`config.mk`:
```
export PLATFORM = ihp-sg13g2
export DESIGN_NAME = busdebugger_command_rx
export DESIGN_NICKNAME = d
export VERILOG_FILES = /design/src/rtl/busdebugger_command_rx.sv
export SDC_FILE = /design/constraint.sdc
export NUM_CORES = 1
export LEC_CHECK = 0
export ABC_AREA = 1
export BUFFER_PORTS_ARGS = -buffer_cell sg13g2_buf_2
export CAP_MARGIN = 20
export CORE_MARGIN = 20
export CORE_UTILIZATION = 59
export DETAILED_ROUTE_END_ITERATION = 12
export PLACE_DENSITY = 0.84
export SYNTH_ARGS = -nofsm -noshare
export SYNTH_HDL_FRONTEND = slang
export SYNTH_SLANG_ARGS = --single-unit
```
`constraint.sdc`:
```
create_clock -name serial_clock -period 1.6 [get_ports serial_clock]
set_input_delay 0.32 -clock serial_clock [delete_from_list [all_inputs] [get_ports serial_clock]]
set_output_delay 0.32 -clock serial_clock [all_outputs]
set_load 0.02 [all_outputs]
```
`src/rtl/busdebugger_command_rx.sv`:
```
// busdebugger_command_rx
//   Serial receive path of the bus debugger: UART receiver (8N1, or 8E1 when
//   BUSDEBUGGER_CMD_RX_PARITY_EN is defined) feeding an ASCII command decoder.
//   Commands (case-insensitive): D dump start, R record start, T record
//   trigger, A<BITWIDTH/4 hex digits> load trigger address. CR/LF/space ignored.
// Ports
//   serial_clock        sole clock
//   reset               async active-low reset
//   clocks_per_bit      cycles per bit (N >= 4), held stable while busy
//   rx_pin              UART line, idles high
//   dump_start          1-cycle pulse on D
//   record_start        1-cycle pulse on R
//   record_trigger      1-cycle pulse on T
//   trigger_addr        last fully received A argument
//   trigger_addr_valid  1-cycle pulse when trigger_addr updates
//   cmd_error           1-cycle pulse on unknown command / aborted argument
//   frame_error         1-cycle pulse on low stop bit (or parity mismatch)
//   parity_error        (parity build only) 1-cycle pulse on parity mismatch
//   busy                receiver not idle or decoder collecting an argument
module busdebugger_command_rx #(
  parameter int BITWIDTH    = 32,
  parameter int SYNC_STAGES = 2
) (
  input  logic                serial_clock,
  input  logic                reset,
  input  logic [11:0]         clocks_per_bit,
  input  logic                rx_pin,
  output logic                dump_start,
  output logic                record_start,
  output logic                record_trigger,
  output logic [BITWIDTH-1:0] trigger_addr,
  output logic                trigger_addr_valid,
  output logic                cmd_error,
  output logic                frame_error,
`ifdef BUSDEBUGGER_CMD_RX_PARITY_EN
  output logic                parity_error,
`endif
  output logic                busy
);

  localparam int NDIG = BITWIDTH / 4;
  localparam int DW   = $clog2(NDIG + 1);

  typedef enum logic [2:0] {RX_IDLE, RX_START, RX_DATA, RX_PAR, RX_STOP, RX_BREAK} rx_st_t;
  typedef enum logic {DEC_CMD, DEC_ARG} dec_st_t;

  // ---------------- synchroniser ----------------
  logic [SYNC_STAGES-1:0] sync_q;
  logic                   rxs;

  always_ff @(posedge serial_clock or negedge reset) begin
    if (!reset) sync_q <= '1;
    else        sync_q <= {sync_q[SYNC_STAGES-2:0], rx_pin};
  end
  assign rxs = sync_q[SYNC_STAGES-1];

  // ---------------- receiver ----------------
  rx_st_t      rx_st_q, rx_st_d;
  logic [11:0] cnt_q, cnt_d;
  logic [2:0]  bit_q, bit_d;
  logic [7:0]  shreg_q, shreg_d;
  logic        par_bad_q, par_bad_d;
  logic        strobe, fe_det, pe_det, tick;

  assign tick = (cnt_q == 12'd0);

  always_comb begin
    rx_st_d   = rx_st_q;
    cnt_d     = tick ? cnt_q : cnt_q - 12'd1;
    bit_d     = bit_q;
    shreg_d   = shreg_q;
    par_bad_d = par_bad_q;
    strobe    = 1'b0;
    fe_det    = 1'b0;
    pe_det    = 1'b0;
    case (rx_st_q)
      RX_IDLE: if (!rxs) begin
        // first sample lands mid start bit
        cnt_d   = (clocks_per_bit >> 1) - 12'd1;
        rx_st_d = RX_START;
      end
      RX_START: if (tick) begin
        if (!rxs) begin
          cnt_d     = clocks_per_bit - 12'd1;
          bit_d     = 3'd0;
          par_bad_d = 1'b0;
          rx_st_d   = RX_DATA;
        end else begin
          rx_st_d = RX_IDLE;  // glitch
        end
      end
      RX_DATA: if (tick) begin
        shreg_d = {rxs, shreg_q[7:1]};
        cnt_d   = clocks_per_bit - 12'd1;
        bit_d   = bit_q + 3'd1;
        if (bit_q == 3'd7) begin
`ifdef BUSDEBUGGER_CMD_RX_PARITY_EN
          rx_st_d = RX_PAR;
`else
          rx_st_d = RX_STOP;
`endif
        end
      end
      RX_PAR: if (tick) begin
        par_bad_d = rxs ^ (^shreg_q);  // even parity
        cnt_d     = clocks_per_bit - 12'd1;
        rx_st_d   = RX_STOP;
      end
      RX_STOP: if (tick) begin
        if (rxs && !par_bad_q) strobe = 1'b1;
        if (!rxs || par_bad_q) fe_det = 1'b1;
        pe_det  = par_bad_q;
        rx_st_d = rxs ? RX_IDLE : RX_BREAK;
      end
      RX_BREAK: if (rxs) rx_st_d = RX_IDLE;
      default: rx_st_d = RX_IDLE;
    endcase
  end

  always_ff @(posedge serial_clock or negedge reset) begin
    if (!reset) begin
      rx_st_q   <= RX_IDLE;
      cnt_q     <= '0;
      bit_q     <= '0;
      shreg_q   <= '0;
      par_bad_q <= 1'b0;
    end else begin
      rx_st_q   <= rx_st_d;
      cnt_q     <= cnt_d;
      bit_q     <= bit_d;
      shreg_q   <= shreg_d;
      par_bad_q <= par_bad_d;
    end
  end

  // ---------------- decoder ----------------
  dec_st_t             dec_q, dec_d;
  logic [DW-1:0]       dig_q, dig_d;
  logic [BITWIDTH-1:0] shadow_q, shadow_d, shadow_nx, addr_q, addr_d;
  logic                dump_q, dump_d, rec_q, rec_d, trig_q, trig_d;
  logic                vld_q, vld_d, cerr_q, cerr_d, fe_q, pe_q;
  logic                is_hex;
  logic [3:0]          nib;

  always_comb begin
    is_hex = 1'b0;
    nib    = shreg_q[3:0];
    if (shreg_q >= 8'h30 && shreg_q <= 8'h39) is_hex = 1'b1;
    else if ((shreg_q >= 8'h41 && shreg_q <= 8'h46) ||
             (shreg_q >= 8'h61 && shreg_q <= 8'h66)) begin
      is_hex = 1'b1;
      nib    = shreg_q[3:0] + 4'd9;
    end
  end

  assign shadow_nx = BITWIDTH'({shadow_q, nib});

  always_comb begin
    dec_d    = dec_q;
    dig_d    = dig_q;
    shadow_d = shadow_q;
    addr_d   = addr_q;
    dump_d   = 1'b0;
    rec_d    = 1'b0;
    trig_d   = 1'b0;
    vld_d    = 1'b0;
    cerr_d   = 1'b0;
    if (dec_q == DEC_ARG && fe_q) begin
      // broken frame mid-argument aborts it, one cycle after frame_error
      cerr_d = 1'b1;
      dec_d  = DEC_CMD;
    end else if (strobe) begin
      if (dec_q == DEC_CMD) begin
        case (shreg_q)
          8'h44, 8'h64: dump_d = 1'b1;
          8'h52, 8'h72: rec_d  = 1'b1;
          8'h54, 8'h74: trig_d = 1'b1;
          8'h41, 8'h61: begin
            dig_d    = '0;
            shadow_d = '0;
            dec_d    = DEC_ARG;
          end
          8'h0D, 8'h0A, 8'h20: ;
          default: cerr_d = 1'b1;
        endcase
      end else if (is_hex) begin
        shadow_d = shadow_nx;
        dig_d    = dig_q + DW'(1);
        if (dig_q == DW'(NDIG - 1)) begin
          addr_d = shadow_nx;  // whole value lands in one cycle
          vld_d  = 1'b1;
          dec_d  = DEC_CMD;
        end
      end else begin
        cerr_d = 1'b1;
        dec_d  = DEC_CMD;
      end
    end
  end

  always_ff @(posedge serial_clock or negedge reset) begin
    if (!reset) begin
      dec_q    <= DEC_CMD;
      dig_q    <= '0;
      shadow_q <= '0;
      addr_q   <= '0;
      dump_q   <= 1'b0;
      rec_q    <= 1'b0;
      trig_q   <= 1'b0;
      vld_q    <= 1'b0;
      cerr_q   <= 1'b0;
      fe_q     <= 1'b0;
      pe_q     <= 1'b0;
    end else begin
      dec_q    <= dec_d;
      dig_q    <= dig_d;
      shadow_q <= shadow_d;
      addr_q   <= addr_d;
      dump_q   <= dump_d;
      rec_q    <= rec_d;
      trig_q   <= trig_d;
      vld_q    <= vld_d;
      cerr_q   <= cerr_d;
      fe_q     <= fe_det;
      pe_q     <= pe_det;
    end
  end

  assign dump_start         = dump_q;
  assign record_start       = rec_q;
  assign record_trigger     = trig_q;
  assign trigger_addr       = addr_q;
  assign trigger_addr_valid = vld_q;
  assign cmd_error          = cerr_q;
  assign frame_error        = fe_q;
`ifdef BUSDEBUGGER_CMD_RX_PARITY_EN
  assign parity_error       = pe_q;
`endif
  assign busy = (rx_st_q != RX_IDLE) || (dec_q == DEC_ARG);

endmodule
```
==> Word-level counts from Yosys, hierarchy flattened <==
Index checks and enable logic that the tools add are counted.
{ "word_totals": {"output_inout_bits": 39, "word_cells": 155, "ff_bits": 100} }
{ "op_classes": {"bitwise_logic": 2, "n_eq_ne": 27, "order_cmp": 6, "addsub": 6, "n_reduce_logical": 30, "mux": 68} }
{ "ops": {"columns": ["op", "n"], "rows": [
  ["28-bit 2-to-1 mux", 3],
  ["8-bit by 7-bit equality test with 1-bit output, second input constant", 8],
  ["12-bit 2-to-1 mux", 5],
  ["1-bit 2-to-1 mux", 39],
  ["12-bit case mux with 3 select lines", 1],
  ["3-bit 2-to-1 mux", 11],
  ["12-bit by 1-bit subtractor with 12-bit output, second input constant", 2],
  ["4-bit 2-to-1 mux", 5],
  ["3-bit case mux with 6 select lines", 1],
  ["8-bit by 4-bit equality test with 1-bit output, second input constant", 2],
  ["8-bit by 7-bit >= comparator with 1-bit output, second input constant", 2],
  ["8-bit by 7-bit less-or-equal comparator with 1-bit output, second input constant", 2],
  ["2-bit != test, second input constant", 8],
  ["12-bit logical NOT", 1],
  ["4-bit AND reduction", 3],
  ["11-bit by 1-bit subtractor with 12-bit output, second input constant", 1],
  ["11-bit OR reduction", 1],
  ["2-bit OR reduction", 5],
  ["3-bit equality test, second input constant", 3],
  ["8-bit by 6-bit equality test with 1-bit output, second input constant", 1],
  ["8-bit by 6-bit >= comparator with 1-bit output, second input constant", 1],
  ["8-bit by 6-bit less-or-equal comparator with 1-bit output, second input constant", 1],
  ["2-bit nonzero test", 4],
  ["8-bit XOR reduction", 1],
  ["20 further kinds", 28]
]} }

==> Longest topological paths before layout <==
Gate-level depths: netlist of the first run.
{ "logic_depth": {"depth_word": 9, "mapped_depth": 13} }

==> Worst setup path before layout of the first run <==
Ideal clock, no wire load.
{ "synth_path": {"path_kind": "register -> register", "startpoint": "register cnt_q[0]", "endpoint": "register shadow_q[1]", "stages_incl_launch_ff": 12, "slack_ns": 0.182, "required_time_ns": 1.480, "path_buffers": 4, "t_arrival_ns": 1.298, "path_cell_list": "dfrbpq_1 -> nor2_2 -> nand3_1 -> buf_2 -> nor3_2 -> nand4_1 -> buf_2 -> nor3_2 -> buf_4 -> buf_4 -> nand4_1 -> nand2_1"} }
{ "synth_between": {"elab_chain_cells": 4} }
{ "synth_rtl": {"columns": ["element", "line_no", "source"], "rows": [
  ["start, declared", "59", "logic [11:0] cnt_q, cnt_d;"],
  ["start signal, assigned", "129", "cnt_q <= cnt_d;"],
  ["12-bit logical NOT", "65", "assign tick = (cnt_q == 12'd0);"],
  ["1-bit 2-to-1 mux", "109", "RX_STOP: if (tick) begin"],
  ["1-bit 2-to-1 mux", "76", "case (rx_st_q)"],
  ["4-bit AND reduction (no source line)", null, null],
  ["end signal, assigned", "217", "shadow_q <= shadow_d;"],
  ["end, declared", "139", "logic [BITWIDTH-1:0] shadow_q, shadow_d, shadow_nx, addr_q, addr_d;"]
]} }
No other way between the ends.
A chain may end at the register's enable or synchronous reset.

==> Worst setup path in the final report of the first run <==
{ "layout_path": {"startpoint": "register cnt_q[0]", "endpoint": "register addr_q[11], in the netlist trigger_addr[11]"} }
{ "layout_between": {"elab_chain_cells": 4} }
{ "layout_rtl": {"columns": ["element", "line_no", "source"], "rows": [
  ["12-bit logical NOT", "65", null],
  ["1-bit 2-to-1 mux", "109", null],
  ["1-bit 2-to-1 mux", "76", null],
  ["5-bit AND reduction (no source line)", null, null],
  ["end signal, assigned", "218", "addr_q <= addr_d;"],
  ["end, declared", "139", null]
]} }
No other way between the ends.

==> metrics.md, run 1 <==
| Metric | Value |
|---|---|
| Unrepaired setup endpoints after global routing | `false` |
| Fmax | `676.1 MHz` |
| Placed Cells | `between 700 and 800` |
| Synth top area cells | `dfrbpq_1, nand2_1, nand4_1` |
| Avg Inst Size Synth | `about 14 um2` |
| Post-Synthesis Cell Area | `just under 10000 um2` |
| Die area | `28330 um2` |
| Clock root buffer | `buf_4` |
| Worst r2r src | `cnt_q[0]` |
| Synth cell types | `23` |
| Layout Skew | `around 5.3 ps` |
| Drt pass-1 iters | `4` |
| Die width | `about 170 um` |
| Nets@finish | `827` |
| Vias | `just under 5000` |
| DRC errors left | `0` |
| Routed WL | `between 15000 and 20000 um` |
| Worst r2r dst | `trigger_addr[11]` |
| Highest Signal Layer | `Metal4` |
| WP buf/inv | `3` |
| Syn_nets | `approximately 700` |
| Hold WC Path Type | `in -> reg` |
| Final Hold Vio Count | `0` |
| Die H | `roughly 170 um` |
| Ports | `54` |
| Length of routed Metal3 wiring | `roughly 6700 um` |
| Number of DRC markers in iteration 0 | `between 200 and 300` |
| Comb pwr share | `between 10% and 20%` |
| Pwr per Cell Area | `between 500 and 600 nW/um2` |
| Pin count of the biggest net entering global routing | `17` |
| Crit. Startpoint | `cnt_q[0]` |
| Sequential fraction of the synthesis area | `between 50 and 60%` |
| Initial Util | `60.99%` |
| Fin crit share | `between 90% and 100%` |
| Worst setup EP type | `flip-flop` |
| Crit path launch type | `flip-flop` |
| WP data required | `roughly 1800 ps` |
| Failing checks | `fanout limit` |
| R2r setup slk | `120 ps` |
| Metal4 Wirelength | `roughly 870 um` |
| Ys flop type | `dfrbpq_1` |
| Antenna violations before repair | `0` |
| Clk pwr share | `between 20% and 30%` |
| Core area | `15930 um2` |
| DP HPWL | `13260 um` |
| Final setup vio count | `0` |
| H-tree depth | `4` |
| WHS Path Cells | `2` |
| Synth Register Bits | `100` |
| Max-fanout violation count | `1` |
| Max-slew violations | `0` |
| Reg power frac | `roughly 63%` |
| Cell family with most CP delay | `simple AND/OR/NAND/NOR gates` |
| Crit-path max FO | `8` |
| CP peak stage delay | `between 150 and 200 ps` |
| Maximum vdd drop | `between 7 and 8 mV` |
| Non-Filler Instances | `~820` |
| Net switching power | `roughly 1.2 mW` |
| Diodes inserted | `0` |
| Row count | `33` |
| Final Critical Period | `about 1500 ps` |
| R2R depth | `11` |
| Critical Path AT | `between 1500 and 2000 ps` |
| Vias per inst | `between 6 and 7` |
| Gr ovfl total | `0` |
| Count leader, synth | `nand2_1` |
| Overall power | `5.900 mW` |
| Slowest cell on the critical path | `dfrbpq_2` |
| Port Buffer Count | `53` |
| GP Congestion | `around 0.52` |
| Cts hold-fix bufs | `0` |
| Status | `finished, violations left` |
| Leak | `about 360 nW` |
| Crit path cell chain | `nor2_2, nand3_1, nor3_2, nand4_1, nor3_2, buf_1, nand3_1, buf_2, buf_2, nand2_1, nand2_1` |
| Int Pwr | `about 4.7 mW` |
| Clock Path Buffers | `2` |
| YS warnings | `1` |
| Measured slew at the worst slew-check pin | `322.5 ps` |
| Routed wire per std cell | `~21 um` |
| Vias in the first global route | `~4600` |
| Clock latency at the later pin of the worst-skew pair | `~340 ps` |
| Share of the synthesized area in the top cell type | `50.43%` |
| Post-synth top cells | `nand2_1, dfrbpq_1, inv_1` |
| Tapcells inserted | `0` |
| GRT Util Overall | `roughly 8.3%` |
| Synth area leader | `dfrbpq_1` |
| Global-route wire length before repair | `between 20000 and 30000 um` |
| Hold Slack | `approximately 84 ps` |
| Total CTS buffers | `17` |
| Setup TNS | `0 ps` |
| CTS sink cnt | `100` |
| Share of post-route cells with drive strength above 1 | `13.02%` |
| Reg clk slew, reported paths | `around 40 ps` |
| Type of the worst setup path | `reg -> reg` |
| Max cap viols | `0` |
| Antenna Nets Post-Route | `0` |
| Slew margin rel. | `~87%` |
| TritonCTS clock tree | `built` |
| Sw frac | `between 10% and 20%` |
| Area Overhead vs Synth | `14.49%` |
| Critical path depth | `11` |
| Cells after synthesis | `~680` |
| Routed Metal2 length | `between 9000 and 10000 um` |
| Setup crit end | `trigger_addr[11]` |
sequential cells by signal, summed over array words and instances (netlist names), 2 cells and up:
register / flops
shadow_q: 28
dig_q: 4
cnt_q: 12
sync_q: 2
rx_st_q: 3
bit_q: 3
trigger_addr: 32
shreg_q: 8
final cells by class:
class / instances / area (um2)
Timing Repair Buffer: 157 / 1361
Fill cell: 748 / 4805
Clock inverter: 12 / 65.32
Inverter: 79 / 430.0
Clock buffer: 17 / 391.9
Multi-Input combinational cell: 457 / 3974
Sequential cell: 100 / 4901
worst min path at each step:
| stage | start | to | slack (ps) |
|---|---|---|---|
| after floorplan | sync_q[0] | sync_q[1] | 180 |
| after global placement | sync_q[0] | sync_q[1] | 190 |
| after detailed placement | sync_q[0] | sync_q[1] | 180 |
| after CTS | rx_pin | sync_q[0] | 60 |
| after global routing | rx_pin | sync_q[0] | 50 |
| final | rx_pin | sync_q[0] | 80 |
power by group through the flow:
stage / combinational [mW] / sequential [mW] / clock, mW
floorplan: 0.546 / 3.76 / 0
global placement: 0.718 / 3.77 / 0
detailed placement: 0.758 / 3.77 / 0
CTS: 0.765 / 3.74 / 1.42
global route: 0.869 / 3.75 / 1.51
finish: 0.768 / 3.74 / 1.39
worst register-to-register path, delay by kind of cell (launching register included):
| kind | cells | stage delay, ps |
|---|---|---|
| flops | 1 | 190 |
| buf+inv | 3 | 370 |
| simple gates | 8 | 820 |
per-stage QoR:
stage	cell area, um2	setup slack, ps	util [%]
2_1_floorplan	9714	182.4	-
3_3_place_gp	10520	62.50	66.06
3_5_place_dp	10530	-76.10	66.11
4_1_cts	11000	3.882	69.04
5_1_grt	11120	1.567	69.83
6_report	11120	120.9	69.83
kinds of logic after synthesis:
kind of cell / share of synthesized area (%)
xor+xnor: 2.988
buf+inv: 8.816
compound gates: 6.163
simple gates: 31.60
flops: 50.43
layout by cell type, fill, tap and decap left out:
| cell type | Yosys | final |
|---|---|---|
| nand2_1 | 216 | 215 |
| dfrbpq_1 | 100 | 99 |
| inv_1 | 79 | 91 |
| buf_1 | 28 | 77 |
| buf_2 | 7 | 71 |
| nand4_1 | 69 | 69 |
| o21ai_1 | 40 | 40 |
| nor2_1 | 37 | 36 |
| nand3_1 | 24 | 24 |
| a21oi_1 | 21 | 21 |
| buf_8 | 0 | 19 |
| xnor2_1 | 16 | 16 |
| buf_4 | 11 | 7 |
| nand2b_1 | 6 | 6 |
| nor3_1 | 6 | 6 |
| xor2_1 | 4 | 4 |
| nor2_2 | 2 | 3 |
| nor2b_1 | 5 | 3 |
| nor3_2 | 3 | 3 |
| a22oi_1 | 3 | 3 |
| nor2b_2 | 0 | 2 |
| and2_1 | 2 | 2 |
| nand3b_1 | 1 | 1 |
| nand2_2 | 0 | 1 |
| or2_1 | 1 | 1 |
| a21o_1 | 1 | 1 |
| dfrbpq_2 | 0 | 1 |
timing repair:
action,CTS,global route
pin swaps,1,3
setup buffers,1,8
setup endpoints to repair,1,66
resized for setup,1,18
routing by layer:
metal | GRT usage, % | up-vias
Metal5 | 0 | -
Metal2 | 23.26 | 2219
Metal4 | 0.1612 | 0
Metal3 | 11.26 | 166
Metal1 | - | 2569
(Power assumes the default switching activity.)
==> run 2: changes to the inputs <==
--- a/config.mk
+++ b/config.mk
@@ -8,10 +8,13 @@
 export ABC_AREA = 1
 export BUFFER_PORTS_ARGS = -buffer_cell sg13g2_buf_2
 export CAP_MARGIN = 20
+export CORE_ASPECT_RATIO = 1.4
 export CORE_MARGIN = 20
 export CORE_UTILIZATION = 59
 export DETAILED_ROUTE_END_ITERATION = 12
 export PLACE_DENSITY = 0.84
+export SETUP_SLACK_MARGIN = 0.05
+export SLEW_MARGIN = 5
 export SYNTH_ARGS = -nofsm -noshare
 export SYNTH_HDL_FRONTEND = slang
 export SYNTH_SLANG_ARGS = --single-unit
==> run 2 against run 1 <==
Compared with the run above:
- the flow still finishes with violations (fanout limit)
- sequential cell count is the same
- clock power grew 63%
- count of clock-buffer cells in the layout is the same
- critical endpoint is now shadow_q[15]
- maximum frequency shrank 6.8%
- worst hold slack gained 43 ps
- largest cell class unchanged
- register-to-register slack lost 110 ps
- routed wire length grew 16%
- non-clock buffer count grew 21
- largest power group unchanged
==> metrics.md, run 2 (synthesis results as in run 1) <==
| Metric | Value |
|---|---|
| Status | `finished, violations left` |
| Failing checks | `fanout limit` |
| Most common cell after layout, fill and taps aside | `nand2_1` |
| Type of the worst setup path | `reg -> reg` |
| Final-layout fill cell count | `624 (-17%)` |
| R2r setup slk | `10 ps (-110 ps)` |
| GP Congestion | `0.4960 (-4.6%)` |
| Fin crit share | `99.23% (+6.8 points)` |
| DP HPWL | `13880 um (+4.7%)` |
| Hold_sp | `rx_pin` |
| Antenna violations before repair | `0 (unchanged)` |
| Crit-path max FO | `7 (-1)` |
| Clock Path Buffers | `2 (unchanged)` |
| Clock root buffer | `buf_8` |
| Setup TNS | `0 ps (unchanged)` |
| Die area | `28480 um2 (+0.51%)` |
| R2R depth | `14 (+3)` |
| TritonCTS clock tree | `built` |
| Max reg flops | `32 (unchanged)` |
| Die H | `191.8 um (+14%)` |
| Overall power | `6.816 mW (+16%)` |
| Worst hold endpoint | `sync_q[0]` |
| Final Hold Vio Count | `0 (unchanged)` |
| Core Util, Final | `76.43% (+6.6 points)` |
| Cts hold-fix bufs | `0 (unchanged)` |
| Gr ovfl total | `0 (unchanged)` |
| DRC errors left | `0 (unchanged)` |
| Fmax | `629.8 MHz (-6.8%)` |
| Worst r2r src | `shreg_q[0]` |
| Reg clk slew, reported paths | `30 ps (about the same)` |
| Vias per inst | `6.197 (+2.8%)` |
| Unrepaired setup endpoints after global routing | `true` |
| Final setup vio count | `0 (unchanged)` |
| Row count | `39 (+18%)` |
| Antenna Nets Post-Route | `0 (unchanged)` |
| Max cap viols | `0 (unchanged)` |
| Routed WL | `19720 um (+16%)` |
| Slew margin rel. | `88.47% (+1.3 points)` |
| WP data required | `1780 ps (-40 ps)` |
| Crit path launch type | `flip-flop` |
| Max-slew violations | `0 (unchanged)` |
| Area of the multi-input gates | `4197 um2 (+5.6%)` |
| Clock latency at the later pin of the worst-skew pair | `300 ps (-40 ps)` |
| Max-fanout violation count | `1 (unchanged)` |
| Hold WC Path Type | `in -> reg` |
| Final instance area | `12170 um2 (+9.4%)` |
| WHS Path Cells | `2 (unchanged)` |
| Hold Slack | `127.1 ps (+42.79 ps)` |
| Diodes inserted | `0 (unchanged)` |
| Global-route wire length before repair | `29260 um (+4.3%)` |
| Total CTS buffers | `17 (unchanged)` |
| Vias in the first global route | `4747 (+2.4%)` |
| Tapcells inserted | `0 (unchanged)` |
| Port Buffer Count | `53 (unchanged)` |
| Die width | `148.4 um (-12%)` |
| Initial Util | `61.01% (about the same)` |
| Area Overhead vs Synth | `25.27%` |
| Worst setup EP type | `flip-flop` |
| Ports | `54 (unchanged)` |
| GRT Util Overall | `8.952% (+0.66 points)` |
| Number of DRC markers in iteration 0 | `351 (+28%)` |
| Maximum vdd drop | `8.204 mV (+9.6%)` |
| Critical Path AT | `1770 ps (+70 ps)` |
| Post-DP Area | `10540 um2 (+0.10%)` |
| Drt pass-1 iters | `5 (+1)` |
| Core area | `15920 um2 (about the same)` |
| Routed wire per std cell | `23.39 um (+13%)` |
| Share of post-route cells with drive strength above 1 | `22.06% (+9.0 points)` |
| Layout Skew | `3.847 ps (-1.490 ps)` |
| Pwr per Cell Area | `560.1 nW/um2 (+5.6%)` |
| Measured slew at the worst slew-check pin | `289.0 ps (-33.45 ps)` |
| Leak | `334.3 nW (-7.9%)` |
| CTS sink cnt | `100 (unchanged)` |
| Worst r2r dst | `shadow_q[15]` |
| H-tree depth | `4 (unchanged)` |
| Final Critical Period | `1588 ps (+108.7 ps)` |
| Nets@finish | `848 (+2.5%)` |
| Reg area | `4908 um2 (+0.15%)` |
| Most frequent cells in the layout | `nand2_1, dfrbpq_1, inv_1` |
| Pin count of the biggest net entering global routing | `17 (unchanged)` |
| Vias | `5224 (+5.5%)` |
-- run 2: where the power goes --
| part | internal [mW] | total [mW] | switching [mW] |
|---|---|---|---|
| clock network | 1.52 | 2.26 | 0.741 |
| logic | 0.312 | 0.793 | 0.480 |
| registers | 3.67 | 3.76 | 0.0913 |
-- run 2: cell type report --
type | instances | share of cell area [%]
multi-input combinational | 457 | 34.49
clock buffer | 17 | 6.158
sequential | 100 | 40.33
clock inverter | 12 | 0.5368
inverter | 79 | 3.578
timing repair buffer | 178 | 14.91
-- run 2: worst max-delay path by stage --
stage | start | end | slack [ps] | depth (start not counted)
finish | shreg_q[0] | shadow_q[15] | 10 | 14
floorplan | cnt_q[0] | shadow_q[1] | 180 | 11
global route | cnt_q[1] | trigger_addr[10] | -70 | 13
global placement | shreg_q[7] | trigger_addr[7] | -40 | 11
CTS | cnt_q[6] | trigger_addr[22] | 60 | 11
detailed placement | shreg_q[6] | shadow_q[6] | -210 | 12
-- run 2: worst max-delay path, stage by stage (launching register included) --
cell and delay [ps]:
dfrbpq_1 230, nand2_1 80, inv_1 60, nand2_1 60, nand3_1 110, buf_1 100, o21ai_1 70, nor2_2 90
nor2_2 100, buf_1 90, nand3_1 140, buf_4 150, buf_16 80, nand2_2 40, nand2_1 60
-- run 2: layer usage --
metal | GRT usage [%] | routed length, um | vias up
Metal4 | 0.6189 | 1574 | 0
Metal2 | 27.05 | 11580 | 2353
Metal3 | 10.30 | 6569 | 266
Metal1 | - | - | 2605
Metal5 | 0 | 0 | -
-- run 2: timing repair --
action                     4_1_cts  5_1_grt
setup endpoints to repair       61       74
resized for setup               11      103
pin swaps                        6       27
setup buffers                   19       23
-- run 2: per-stage QoR --
stage,cells,worst slack (ps)
floorplan,682,182.4
global placement,780,-42.09
detailed placement,781,-208.7
CTS,829,55.14
global route,843,-70.13
finish,843,12.26
==> run 3: changes to the inputs <==
--- a/config.mk
+++ b/config.mk
@@ -10,9 +10,9 @@
 export CAP_MARGIN = 20
 export CORE_ASPECT_RATIO = 1.4
 export CORE_MARGIN = 20
-export CORE_UTILIZATION = 59
+export CORE_UTILIZATION = 35
 export DETAILED_ROUTE_END_ITERATION = 12
-export PLACE_DENSITY = 0.84
+export PLACE_DENSITY = 0.55
 export SETUP_SLACK_MARGIN = 0.05
 export SLEW_MARGIN = 5
 export SYNTH_ARGS = -nofsm -noshare
==> run 3 against run 2 <==
Compared with the run above:
- non-clock buffer count down 23
- worst setup slack better by 18 ps
- highest routed layer unchanged
- sequential cell count unchanged
- global-route usage down 3.0 points
- the run still ends with fanout limit unresolved
- largest cell class unchanged
- combinational power down 0.8%
- clock power about the same
- first-iteration DRC count down 17%
- clock skew up 3.0 ps
- count of clock-buffer cells in the layout unchanged
==> metrics.md, run 3 (synthesis results as in run 1) <==
| Metric | Value |
|---|---|
| Status | `finished, violations left` |
| Failing checks | `fanout limit` |
| Measured slew at the worst slew-check pin | `265.0 ps (-23.96 ps)` |
| Most common cell after layout, fill and taps aside | `nand2_1` |
| Setup ws final | `30.54 ps (+18.29 ps)` |
| GP Congestion | `0.5155 (+3.9%)` |
| Share of post-route cells with drive strength above 1 | `24.15% (+2.1 points)` |
| Reg clk slew, reported paths | `30 ps (about the same)` |
| Antenna violations before repair | `0 (unchanged)` |
| Die width | `180.8 um (+22%)` |
| Slew margin rel. | `89.43% (+0.96 points)` |
| CTS sink cnt | `100 (unchanged)` |
| WP buf/inv | `3 (-2)` |
| Max-slew violations | `0 (unchanged)` |
| CP peak stage delay | `190 ps (-40 ps)` |
| Type of the worst setup path | `reg -> reg` |
| Vias in the first global route | `4604 (-3.0%)` |
| Vias | `4699 (-10%)` |
| Crit path launch type | `flip-flop` |
| Critical Path AT | `1750 ps (-20 ps)` |
| Worst setup EP type | `flip-flop` |
| Post-DP Area | `10600 um2 (+0.55%)` |
| Core area | `27110 um2 (+70%)` |
| Diodes inserted | `0 (unchanged)` |
| Non-Filler Instances | `820 (-2.7%)` |
| Max-fanout violation count | `1 (unchanged)` |
| Gr ovfl total | `0 (unchanged)` |
| Ports | `54 (unchanged)` |
| Port Buffer Count | `53 (unchanged)` |
| Final setup vio count | `0 (unchanged)` |
| Final Critical Period | `1569 ps (-18.29 ps)` |
| Total CTS buffers | `17 (unchanged)` |
| Reg area | `4903 um2 (-0.11%)` |
| Worst r2r src | `cnt_q[1]` |
| Maximum vdd drop | `25.07 mV (+210%)` |
| Most frequent cells in the layout | `nand2_1, dfrbpq_1, inv_1` |
| Routed WL | `18610 um (-5.6%)` |
| Pwr per Cell Area | `562.0 nW/um2 (+0.35%)` |
| Hold_sp | `rx_pin` |
| Number of DRC markers in iteration 0 | `291 (-17%)` |
| Vias per inst | `5.730 (-7.5%)` |
| TritonCTS clock tree | `built` |
| Leak | `1003 nW (+200%)` |
| Final Hold Vio Count | `0 (unchanged)` |
| Crit path cell chain | `nor2_2, nand3_1, nor3_2, nand4_1, nor3_2, buf_8, nand3_1, buf_8, buf_4, nand2_1, nand2_1` |
| Area Overhead vs Synth | `24.69%` |
| Setup TNS | `0 ps (unchanged)` |
| DRC errors left | `0 (unchanged)` |
| Clock root buffer | `buf_8` |
| WP data required | `1780 ps (about the same)` |
| Fmax | `637.2 MHz (+1.2%)` |
| Nets@finish | `825 (-2.7%)` |
| Layout Skew | `6.869 ps (+3.023 ps)` |
| Clock latency at the later pin of the worst-skew pair | `300 ps (about the same)` |
| Die H | `237.1 um (+24%)` |
| Drt pass-1 iters | `4 (-1)` |
| Hold WC Path Type | `in -> reg` |
| Fin crit share | `98.09% (-1.1 points)` |
| Tapcells inserted | `0 (unchanged)` |
| Cts hold-fix bufs | `0 (unchanged)` |
| Area of the multi-input gates | `4222 um2 (+0.61%)` |
| Initial Util | `35.83% (-25 points)` |
| Crit. Startpoint | `cnt_q[1]` |
| Dpl ws | `-45.96 ps (+162.7 ps)` |
| Antenna Nets Post-Route | `0 (unchanged)` |
| Placed Cells | `781 (unchanged)` |
| Die area | `42870 um2 (+51%)` |
| Routed wire per std cell | `22.70 um (-3.0%)` |
| Overall power | `6.808 mW (-0.11%)` |
| GRT Util Overall | `5.910% (-3.0 points)` |
| Cell family with most CP delay | `simple AND/OR/NAND/NOR gates` |
| H-tree depth | `4 (unchanged)` |
| Slowest cell on the critical path | `nand4_1` |
| Unrepaired setup endpoints after global routing | `true` |
| Final instance area | `12110 um2 (-0.46%)` |
| Max reg flops | `32 (unchanged)` |
| DP HPWL | `14280 um (+2.9%)` |
| Pin count of the biggest net entering global routing | `17 (unchanged)` |
| Crit-path max FO | `7 (unchanged)` |
| Max cap viols | `0 (unchanged)` |
| Row count | `51 (+31%)` |
| Clock Path Buffers | `2 (unchanged)` |
| Global-route wire length before repair | `29330 um (+0.25%)` |
| Final-layout fill cell count | `1666 (+170%)` |
[run 3: power by group]
group	internal, mW	switching (mW)
Sequential	3.67	0.0742
Combinational	0.330	0.456
Clock	1.52	0.758
Total	5.52	1.29
[run 3: what timing repair did]
item,in CTS,in global routing
pin swaps,1,18
endpoints found under the setup margin,42,88
resized for setup,7,125
setup buffers,2,8
[run 3: through the flow]
| step | hold slack (ps) | util, % |
|---|---|---|
| final | 128.6 | 44.68 |
| after detailed placement | 188.5 | 39.09 |
| after floorplan | 183.6 | - |
| after global routing | 110.2 | 44.68 |
| after global placement | 187.4 | 39.09 |
| after CTS | 105.4 | 42.21 |
[run 3: worst register-to-register path, stage by stage, from the launching register on]
cell and delay (ps):
dfrbpq_2 180, nor2_2 90, nand3_1 150, nor3_2 140, nand4_1 190, nor3_2 150, buf_8 120, nand3_1 120
buf_8 140, buf_4 90, nand2_1 40, nand2_1 50
[run 3: layout make-up]
class	count	share of cell area [%]
Sequential cell	100	40.47
Multi-Input combinational cell	457	34.86
Timing Repair Buffer	155	14.28
Clock buffer	17	6.186
Inverter	79	3.670
Clock inverter	12	0.5392
[run 3: worst paths after layout]
path | slack, ps | end | depth (start not counted)
setup / recovery | 30 | trigger_addr[5] | 11
hold / removal | 130 | sync_q[0] | 2
setup reg to reg | 30 | trigger_addr[5] | 11
hold reg to reg | 190 | sync_q[1] | 0
max in group asynchronous | 840 | trigger_addr[15] | 4
min in group asynchronous | 280 | trigger_addr[4] | 1
[run 3: metal layers]
metal   share of wire (%)  wire length [um]  GRT usage [%]
Metal5                  0                 0              0
Metal4                2.6               475              0
Metal3                 36              6686          7.772
Metal2                 62             11450          17.11
